`config.mk`:
```
export PLATFORM = ihp-sg13g2
export DESIGN_NAME = mic_pkt_sched
export DESIGN_NICKNAME = d
export VERILOG_FILES = /design/src/rtl/mic_pkt_sched.sv
export SDC_FILE = /design/constraint.sdc
export NUM_CORES = 1
export LEC_CHECK = 0
export BUFFER_PORTS_ARGS = -buffer_cell sg13g2_buf_2
export CORE_ASPECT_RATIO = 0.5
export CORE_MARGIN = 20
export CORE_UTILIZATION = 51
export CTS_CLUSTER_SIZE = 6
export DETAILED_ROUTE_END_ITERATION = 8
export HOLD_SLACK_MARGIN = 0.1
export PLACE_DENSITY = 0.83
export SETUP_SLACK_MARGIN = 0.1
export SYNTH_ARGS = -nofsm -noshare
export SYNTH_HDL_FRONTEND = slang
export SYNTH_SLANG_ARGS = --single-unit
```
`constraint.sdc`:
```
create_clock -name clock -period 4.1 [get_ports clock]
set_input_delay 0.205 -clock clock [delete_from_list [all_inputs] [get_ports clock]]
set_output_delay 0.205 -clock clock [all_outputs]
set_load 0.01 [all_outputs]
```
`src/rtl/mic_pkt_sched.sv`:
```
`default_nettype none
// ============================================================================
// Module   : mic_pkt_sched
// Purpose  : Mic FIFO read-side packetiser. Sends a 32-bit sequence number,
//            then SAMPLES_PER_PKT 16-bit samples MSB first, to the UDP TX mux.
//            Optional partial-packet timeout: define MIC_PKT_TIMEOUT_EN.
// Revision : 1.0 - initial release
// ============================================================================
module mic_pkt_sched #(
    parameter int SAMPLES_PER_PKT = 64,
    parameter int USEDW_W         = 11,
    parameter int TIMEOUT_CYCLES  = 2500000
) (
    input  logic               clock,
    input  logic               reset,
    input  logic               run,
    input  logic [USEDW_W-1:0] fifo_rdusedw,
    input  logic               fifo_empty,
    input  logic [15:0]        fifo_rdata,
    output logic               fifo_rdreq,
    output logic               tx_req,
    input  logic               tx_grant,
    output logic [7:0]         tx_data,
    output logic               tx_valid,
    output logic               tx_last,
    output logic               underflow
);
    localparam int                 c_smp_w     = $clog2(SAMPLES_PER_PKT + 1);
    localparam logic [c_smp_w-1:0] c_last_smp  = c_smp_w'(SAMPLES_PER_PKT - 1);
    localparam logic [USEDW_W-1:0] c_full_used = USEDW_W'(SAMPLES_PER_PKT);

    if (SAMPLES_PER_PKT < 2 || TIMEOUT_CYCLES < 1) begin : g_param_check
        $error("mic_pkt_sched: need SAMPLES_PER_PKT >= 2 and TIMEOUT_CYCLES >= 1");
    end

    typedef enum logic [2:0] {
        ST_IDLE = 3'd0,
        ST_REQ  = 3'd1,
        ST_SEQ  = 3'd2,
        ST_RD   = 3'd3,
        ST_MSB  = 3'd4,
        ST_LSB  = 3'd5
    } state_t;

    state_t             state_q, state_d;
    logic [31:0]        seq_q, seq_d;
    logic [1:0]         byte_q, byte_d;
    logic [c_smp_w-1:0] smp_q, smp_d;
    logic [7:0]         lsb_q, lsb_d;
    logic               got_q, got_d;
    logic               fifo_rdreq_q, fifo_rdreq_d;
    logic               tx_req_q, tx_req_d;
    logic [7:0]         tx_data_q, tx_data_d;
    logic               tx_valid_q, tx_valid_d;
    logic               tx_last_q, tx_last_d;
    logic               underflow_q, underflow_d;
    logic               w_live;
    logic [31:0]        w_hdr;

`ifdef MIC_PKT_TIMEOUT_EN
    localparam int                 c_tmr_w    = $clog2(TIMEOUT_CYCLES + 1);
    localparam logic [c_tmr_w-1:0] c_tmr_last = c_tmr_w'(TIMEOUT_CYCLES - 1);
    localparam logic [c_smp_w-1:0] c_full_pkt = c_smp_w'(SAMPLES_PER_PKT);
    logic [c_tmr_w-1:0] tmr_q, tmr_d;
    logic [c_smp_w-1:0] k_q, k_d;
`endif

    assign w_hdr = seq_q << {byte_q, 3'b000};

    // Outputs are registered, so bytes trail the state by one cycle; the
    // read strobe is issued on entry to RD so fifo_rdata lands during MSB.
    always_comb begin
        state_d      = state_q;
        seq_d        = seq_q;
        byte_d       = byte_q;
        smp_d        = smp_q;
        lsb_d        = lsb_q;
        got_d        = fifo_rdreq_q;
        tx_data_d    = 8'h00;
        tx_valid_d   = 1'b0;
        tx_last_d    = 1'b0;
        fifo_rdreq_d = 1'b0;
        underflow_d  = 1'b0;
        w_live       = 1'b1;
`ifdef MIC_PKT_TIMEOUT_EN
        tmr_d        = '0;
        k_d          = k_q;
`endif
        case (state_q)
            ST_IDLE: begin
                byte_d = '0;
                smp_d  = '0;
                if (!run) seq_d = '0;
                if (run && fifo_rdusedw >= c_full_used) begin
                    state_d = ST_REQ;
`ifdef MIC_PKT_TIMEOUT_EN
                    k_d     = c_full_pkt;
                end else if (run && fifo_rdusedw != '0) begin
                    if (tmr_q == c_tmr_last) begin
                        state_d = ST_REQ;
                        k_d     = c_smp_w'(fifo_rdusedw);
                    end else begin
                        tmr_d = tmr_q + 1'b1;
                    end
`endif
                end
            end
            ST_REQ: begin
                if (tx_grant)  state_d = ST_SEQ;
                else if (!run) state_d = ST_IDLE;
            end
            ST_SEQ: begin
                tx_valid_d = 1'b1;
                tx_data_d  = w_hdr[31:24];
                byte_d     = byte_q + 2'd1;
                if (byte_q == 2'd3) state_d = ST_RD;
            end
            ST_RD: state_d = ST_MSB;
            ST_MSB: begin
                tx_valid_d = 1'b1;
                tx_data_d  = got_q ? fifo_rdata[15:8] : 8'h00;
                lsb_d      = got_q ? fifo_rdata[7:0]  : 8'h00;
                state_d    = ST_LSB;
            end
            ST_LSB: begin
                tx_valid_d = 1'b1;
                tx_data_d  = lsb_q;
                smp_d      = smp_q + 1'b1;
                if (smp_q == c_last_smp) begin
                    tx_last_d = 1'b1;
                    seq_d     = seq_q + 32'd1;
                    state_d   = ST_IDLE;
                end else begin
                    state_d   = ST_RD;
                end
            end
            default: state_d = ST_IDLE;
        endcase

        tx_req_d = (state_d == ST_REQ);
`ifdef MIC_PKT_TIMEOUT_EN
        // Slots beyond the timeout snapshot are padding, not underflows.
        w_live = (smp_d < k_d);
`endif
        if (state_d == ST_RD && w_live) begin
            if (fifo_empty) underflow_d  = 1'b1;
            else            fifo_rdreq_d = 1'b1;
        end
    end

    always_ff @(posedge clock or posedge reset) begin
        if (reset) begin
            state_q      <= ST_IDLE;
            seq_q        <= '0;
            byte_q       <= '0;
            smp_q        <= '0;
            lsb_q        <= '0;
            got_q        <= 1'b0;
            fifo_rdreq_q <= 1'b0;
            tx_req_q     <= 1'b0;
            tx_data_q    <= '0;
            tx_valid_q   <= 1'b0;
            tx_last_q    <= 1'b0;
            underflow_q  <= 1'b0;
`ifdef MIC_PKT_TIMEOUT_EN
            tmr_q        <= '0;
            k_q          <= '0;
`endif
        end else begin
            state_q      <= state_d;
            seq_q        <= seq_d;
            byte_q       <= byte_d;
            smp_q        <= smp_d;
            lsb_q        <= lsb_d;
            got_q        <= got_d;
            fifo_rdreq_q <= fifo_rdreq_d;
            tx_req_q     <= tx_req_d;
            tx_data_q    <= tx_data_d;
            tx_valid_q   <= tx_valid_d;
            tx_last_q    <= tx_last_d;
            underflow_q  <= underflow_d;
`ifdef MIC_PKT_TIMEOUT_EN
            tmr_q        <= tmr_d;
            k_q          <= k_d;
`endif
        end
    end

    assign fifo_rdreq = fifo_rdreq_q;
    assign tx_req     = tx_req_q;
    assign tx_data    = tx_data_q;
    assign tx_valid   = tx_valid_q;
    assign tx_last    = tx_last_q;
    assign underflow  = underflow_q;

endmodule
`default_nettype wire
```
==> results of run 1 <==
power groups by stage:
| stage | logic [mW] | clock network, mW | registers, mW |
|---|---|---|---|
| final | 0.326 | 0.837 | 1.01 |
| after global routing | 0.356 | 0.870 | 1.02 |
| after CTS | 0.324 | 0.843 | 1.01 |
| after detailed placement | 0.314 | 0 | 1.02 |
| after global placement | 0.307 | 0 | 1.01 |
| after floorplan | 0.247 | 0 | 1.00 |
cells in the mapped netlist, drive strengths merged:
master and instances:
or3 10, xor2 1, inv 28, nor3 11, and4 3, nand3 19, nand2b 2, xnor2 1
a21oi 23, o21ai 52, dfrbpq 66, a221oi 1, or2 1, buf 21, mux2 14, a22oi 11
and2 5, and3 2, nor2 34, nor2b 14, nor4 6, a21o 3, nand4 12, nand3b 7
nand2 39, mux4 8
routing by layer:
layer / vias up / share of wire (%) / GRT usage (%) / routed length [µm]
Metal1: 1622 / - / - / -
Metal4: 2 / 6.6 / 0.4558 / 868
Metal5: - / 0.15 / 0 / 20
Metal2: 1461 / 53 / 20.13 / 6946
Metal3: 140 / 40 / 10.49 / 5279
kinds of logic after synthesis:
group,Yosys count
AND/OR/NAND/NOR,165
buffers and inverters,49
multiplexers,22
XOR/XNOR,2
flip-flops,66
AO/OA/AOI/OAI,90
area by class of cell:
| class | instances | area share (%) |
|---|---|---|
| inverters | 28 | 1.929 |
| multi-input cells | 279 | 37.67 |
| repair buffers | 80 | 9.026 |
| clock buffers | 17 | 9.486 |
| flip-flops and latches | 66 | 40.93 |
| clock inverters | 14 | 0.9646 |
metrics by stage:
step           setup WS [ps]  area [µm²]  utilization (%)  hold slack (ps)  cells
2_1_floorplan           2533        6561                -            217.1    394
3_3_place_gp            2298        6960            57.60            200.0    446
3_5_place_dp            2284        6960            57.60            201.4    446
4_1_cts                 2224        7900            65.38            101.7    484
5_1_grt                 2079        7900            65.38            105.6    484
6_report                2237        7900            65.38            118.0    484
worst min-delay path: cells and delay by family:
kind | cells | cell delay [ps]
compound gates | 2 | 90
buf+inv | 1 | 50
final timing paths:
path / endpoint / slack [ps] / depth (start not counted) / startpoint
worst max-delay path: seq_q[17]$_DFFE_PP0P_ / 2240 / 7 / smp_q[1]$_DFFE_PP0P_
worst min-delay path: tx_data[0]$_DFF_PP0_ / 120 / 3 / fifo_rdata[8]
worst max register to register: seq_q[17]$_DFFE_PP0P_ / 2240 / 7 / smp_q[1]$_DFFE_PP0P_
worst min register to register: got_q$_DFF_PP0_ / 210 / 0 / fifo_rdreq$_DFF_PP0_
max in group asynchronous: seq_q[5]$_DFFE_PP0P_ / 3050 / 5 / reset
min in group asynchronous: seq_q[15]$_DFFE_PP0P_ / 240 / 2 / reset
sequential cells by signal, indices dropped and copies added (netlist names):
name,count
tx_req,1
tx_last,1
state_q,3
tx_valid,1
got_q,1
underflow,1
smp_q,7
byte_q,2
seq_q,32
fifo_rdreq,1
tx_data,8
lsb_q,8
what timing repair did:
action,in CTS,in global routing
hold buffers,7,0
setup buffers,0,0
hold endpoints to repair,8,0
==> results.yml, run 1 <==
status:
  status: "finished, violations left"
  violations: "fanout limit"
finish:
  multi_input_area_um2: 2976
  fillCellCount: 559
  final_common_cell: "dfrbpq_1"
  final_nets: 504
  seq_area_um2: 3233
  diodes: 0
  syn_to_final_growth_pct: 20.41
  drive_above_1_share_pct: 13.22
  mostFrequentLayoutCells: "66 x dfrbpq_1, 52 x o21ai_1, 42 x inv_1"
timing:
  clock_skew_ps: 12.09
  finalHoldViolations: 0
  slew_headroom_pct: 81.33
  fin_crit_sh_pct: 45.44
  worst_slew_pin_slew_ps: 468.2
  drv_fanout: 1
  max_freq_ghz: 0.5368
  slew_violations: 0
  finalCriticalPeriod_ps: 1863
  grt_setup_unrepaired: "no"
  finalSetupTns_ps: 0
  setup_viol_count_final: 0
logic_synthesis:
  synthMuxAreaShare_pct: 8.518
  syn_inst: 394
  synth_xor_xnor_area_share_pct: 0.4425
  yosys.area.top_type: "dfrbpq_1"
  synth_top_area_share_pct: 49.28
  synth_comb_area_leader: "simple AND/OR/NAND/NOR gates"
  synth-compound-area-share_pct: 12.99
  synth_seq_area_share_pct: 49.28
  ys_seq_elements: 66
  postSynthAreaPerCell_um2: 16.65
  synth_area_um2: 6561
  synth_cell_types: 34
  synthTopCellsByArea: "dfrbpq_1 49%, o21ai_1 7.2%, mux4_1 4.6%, nand2_1 4.0%, mux2_1 3.9%"
  synth_warnings: 1
  synth-simple-area-share_pct: 23.40
  mappedNetlistNets: 426
setup_path:
  critPathCaptureType: "flop"
  path_cells: "nand4_1, or3_1, a221oi_1, buf_1, buf_1, nand3_1, mux2_1"
  crit_path_top_delay_cell: "a221oi_1"
  cp_top_family: "simple AND/OR/NAND/NOR gates"
  max_stage_delay_ps: 410
  crit_arrival_ps: 2030
  crit_path_start_kind: "flop"
  crit_buf_inv: 2
  crit_type: "reg -> reg"
  path_common_cell: "buf_1"
  path_max_fanout: 7
  cp.required_ps: 4270
power_and_ir_drop:
  p_switching_mw: 0.4681
  pwr-share-comb_pct: 15.0
  clkPwrFrac_pct: 38.5
  power.leakage_nw: 317.0
  intPower_mw: 1.704
  swShare_pct: 21.54
  total_power_mw: 2.173
  power.density_nw_per_um2: 275.0
  vdd_drop_max_mv: 1.676
  seqPwrFrac_pct: 46.5
floorplanning:
  row_count: 20
  taps: 0
  start_util_pct: 54.29
  die_width_um: 200.4
  dieArea_um2: 24090
  core_um2: 12080
  die_h_um: 120.2
  pin_count: 45
global_route:
  grt_pass1_wl_mm: 20.62
  antenna_found_initial: 0
  grt-ovfl-total: 0
  grt_pass1_vias: 3082
  grtUsageTotal_pct: 7.454
  grt_max_degree: 17
cts:
  cts.sinks: 66
  clock_latency_ps: 290
  tritoncts: "done"
  clk_pin_slew_ps: 30
  clockBufferDepth: 2
  cts-root-buf: "buf_8"
  cts_resized: 0
  cts-buffers-inserted: 17
  h-tree-depth: 4
routing:
  drt_first_pass_iters: 4
  drc_errors: 0
  antenna_left: 0
  drt_iter0_markers: 275
  vias: 3225
  viasPerCell: 6.663
  wl_per_cell_um: 27.10
  drt_wl_total_mm: 13.11
placement:
  hpwl_mm: 9.105
  place.gp.congestion: 0.4531
  port_buffers: 38
run:
  drv_cap: 0
hold_path:
  min_path_type: "in -> reg"
Power figures use the tool's default switching activity.
==> run 2: changes to the inputs <==
ABC_AREA = 1   (was not set)
PLACE_DENSITY = 0.87   (was 0.83)
clock period = 1.66 ns   (was 4.1 ns; I/O delays follow)
==> run 2 against run 1 <==
Net effect:
- the run still ends with fanout limit unresolved
- die area down 7.3%
- combinational power down 70%
- clock power up 150%
- via count up 3.6%
- routed wire length up 9.9%
- sequential power up 110%
- final cell count up 5.8%
- global-route usage up 0.81 points
- largest power group unchanged
==> results.yml, run 2 <==
logic_synthesis:
  mappedNetlistNets: 420
  yosysMostFrequentCell: "dfrbpq_1"
  synth_xor_xnor_area_share_pct: 0
  synthTopCellsByArea: "dfrbpq_1 55%, nand2_1 7.6%, a21oi_1 6.8%, inv_1 5.0%, o21ai_1 4.8%"
  synthMuxAreaShare_pct: 0
  synth-compound-area-share_pct: 13.41
  synth_top_area_share_pct: 54.72
  synth_cell_types: 25
  postSynthAreaPerCell_um2: 15.23
  synth_flop_cell: "dfrbpq_1"
  synth_seq_area_share_pct: 54.72
  synth_area_um2: 5910
  synth-simple-area-share_pct: 25.55
  yosys.area.top_type: "dfrbpq_1"
  ys_seq_elements: 66
  synth_common_cells: "66 x dfrbpq_1, 62 x nand2_1, 54 x inv_1"
  synth_comb_area_leader: "simple AND/OR/NAND/NOR gates"
  syn_inst: 388
  synth_warnings: 1
routing:
  drt_first_pass_iters: 5
  drt_wl_total_mm: 14.41
  wl_metal3_mm: 5.599
  drc_errors: 0
  vias: 3341
  metal2Wirelength_mm: 7.379
  viasPerCell: 6.525
  wl_per_cell_um: 28.15
  dr_wl_metal4_mm: 1.383
  antenna_left: 0
  drt_iter0_markers: 376
  top_layer: "Metal5"
placement:
  hpwl_mm: 8.259
  port_buffers: 38
  place.gp.congestion: 0.4660
  dpl.cell_count: 451
finish:
  multi_input_area_um2: 2386
  seq_area_um2: 3242
  regMostFlops: "seq_q"
  final_common_cell: "inv_1"
  fin_cells: 512
  drive_above_1_share_pct: 21.29
  final_nets: 532
  largest_reg_flops: 32
  fillCellCount: 403
  diodes: 0
  syn_to_final_growth_pct: 32.12
  mostFrequentLayoutCells: "67 x inv_1, 61 x dfrbpq_1, 59 x nand2_1"
timing:
  setup_viol_count_final: 0
  finalSetupTns_ps: 0
  finalCriticalPeriod_ps: 1568
  slew_headroom_pct: 89.28
  max_freq_ghz: 0.6378
  slew_violations: 0
  drv_fanout: 1
  hold_slack_ps: 178.0
  clock_skew_ps: 5.106
  grt_setup_unrepaired: "yes"
  worst_slew_pin_slew_ps: 268.8
  fin_crit_sh_pct: 94.45
  finalHoldViolations: 0
cts:
  tritoncts: "done"
  clock_latency_ps: 290
  h-tree-depth: 4
  cts.sinks: 66
  clk_pin_slew_ps: 30
  cts-buffers-inserted: 17
  clockBufferDepth: 2
  cts-root-buf: "buf_8"
power_and_ir_drop:
  vdd_drop_max_mv: 10.49
  pwr-share-comb_pct: 2.3
  intPower_mw: 3.629
  clkPwrFrac_pct: 48.5
  seqPwrFrac_pct: 49.3
  power.leakage_nw: 271.6
  total_power_mw: 4.297
  power.density_nw_per_um2: 550.4
  p_switching_mw: 0.6684
  swShare_pct: 15.55
run:
  drv_cap: 0
setup_path:
  path_max_fanout: 5
  ff2ff_path_depth: 11
  crit_arrival_ps: 1740
  crit_type: "reg -> reg"
  reg2reg_slack_ps: 90
  crit_path_start_kind: "flop"
  worst_r2r_endpoint: "seq_q[30]$_DFFE_PP0P_"
  cp.required_ps: 1830
  reg2reg_from: "seq_q[8]$_DFFE_PP0P_"
  critPathCaptureType: "flop"
global_route:
  grt_pass1_wl_mm: 21.06
  antenna_found_initial: 0
  grtUsageTotal_pct: 8.269
  grt_pass1_vias: 3209
  grt-ovfl-total: 0
  grt_max_degree: 17
floorplanning:
  core_um2: 10890
  die_width_um: 192.2
  dieArea_um2: 22320
  start_util_pct: 54.25
  pin_count: 45
  taps: 0
  row_count: 19
  die_h_um: 116.1
status:
  status: "finished, violations left"
  violations: "fanout limit"
hold_path:
  min_path_type: "in -> async"
run 2: routing by layer:
metal   track usage [%]  up-vias
Metal1                -     1569
Metal2            21.53     1547
Metal3            11.94      216
Metal4           0.7547        9
Metal5                0        -
run 2: layout make-up:
class                   instances  area share [%]
flip-flops and latches         66           41.53
clock buffers                  17           9.598
clock inverters                14          0.9761
multi-input cells             258           30.56
inverters                      58           4.253
repair buffers                 99           13.08
run 2: per-stage QoR:
| step | area, µm² | setup WS (ps) | util (%) |
|---|---|---|---|
| detailed placement | 6454 | 127.7 | 59.24 |
| global route | 7807 | -35.94 | 71.67 |
| floorplan | 5910 | 214.8 | - |
| CTS | 7613 | 103.2 | 69.89 |
| global placement | 6454 | 195.2 | 59.24 |
| finish | 7807 | 92.16 | 71.67 |
run 2: cells by family (layout without fill, tap and decap cells):
group / Yosys count / in the layout
AND/OR/NAND/NOR: 173 / 173
buffers and inverters: 64 / 188
flip-flops: 66 / 66
AO/OA/AOI/OAI: 85 / 85
run 2: power by group through the flow:
stage,combinational [mW],clock (mW),sequential [mW]
5_1_grt,0.103,2.15,2.12
3_5_place_dp,0.0630,0,2.13
2_1_floorplan,0.0277,0,2.14
4_1_cts,0.0917,2.07,2.12
6_report,0.0973,2.08,2.12
3_3_place_gp,0.0610,0,2.13
run 2: worst max path at each step:
| stage | from | to |
|---|---|---|
| 2_1_floorplan | reset | byte_q[0]$_DFFE_PP0P_ |
| 3_3_place_gp | smp_q[0]$_DFFE_PP0P_ | seq_q[12]$_DFFE_PP0P_ |
| 3_5_place_dp | smp_q[1]$_DFFE_PP0P_ | seq_q[12]$_DFFE_PP0P_ |
| 4_1_cts | smp_q[0]$_DFFE_PP0P_ | seq_q[12]$_DFFE_PP0P_ |
| 5_1_grt | seq_q[8]$_DFFE_PP0P_ | seq_q[30]$_DFFE_PP0P_ |
| 6_report | seq_q[8]$_DFFE_PP0P_ | seq_q[30]$_DFFE_PP0P_ |
run 2: critical path, cell delays in order (launching register included):
cell	delay (ps)
dfrbpq_1	190
inv_1	110
nor3_1	220
nand3b_1	170
nor2_2	120
nand3_1	150
nor3_2	130
buf_2	130
inv_4	40
nor3_2	110
nor2_2	50
nor2_1	40
run 2: timing repair:
| item | CTS | global route |
|---|---|---|
| endpoints found under the setup margin | 1 | 33 |
| pin swaps | 0 | 9 |
| hold endpoints to repair | 21 | 0 |
| setup buffers | 0 | 10 |
| hold buffers | 20 | 0 |
| resized for setup | 1 | 29 |
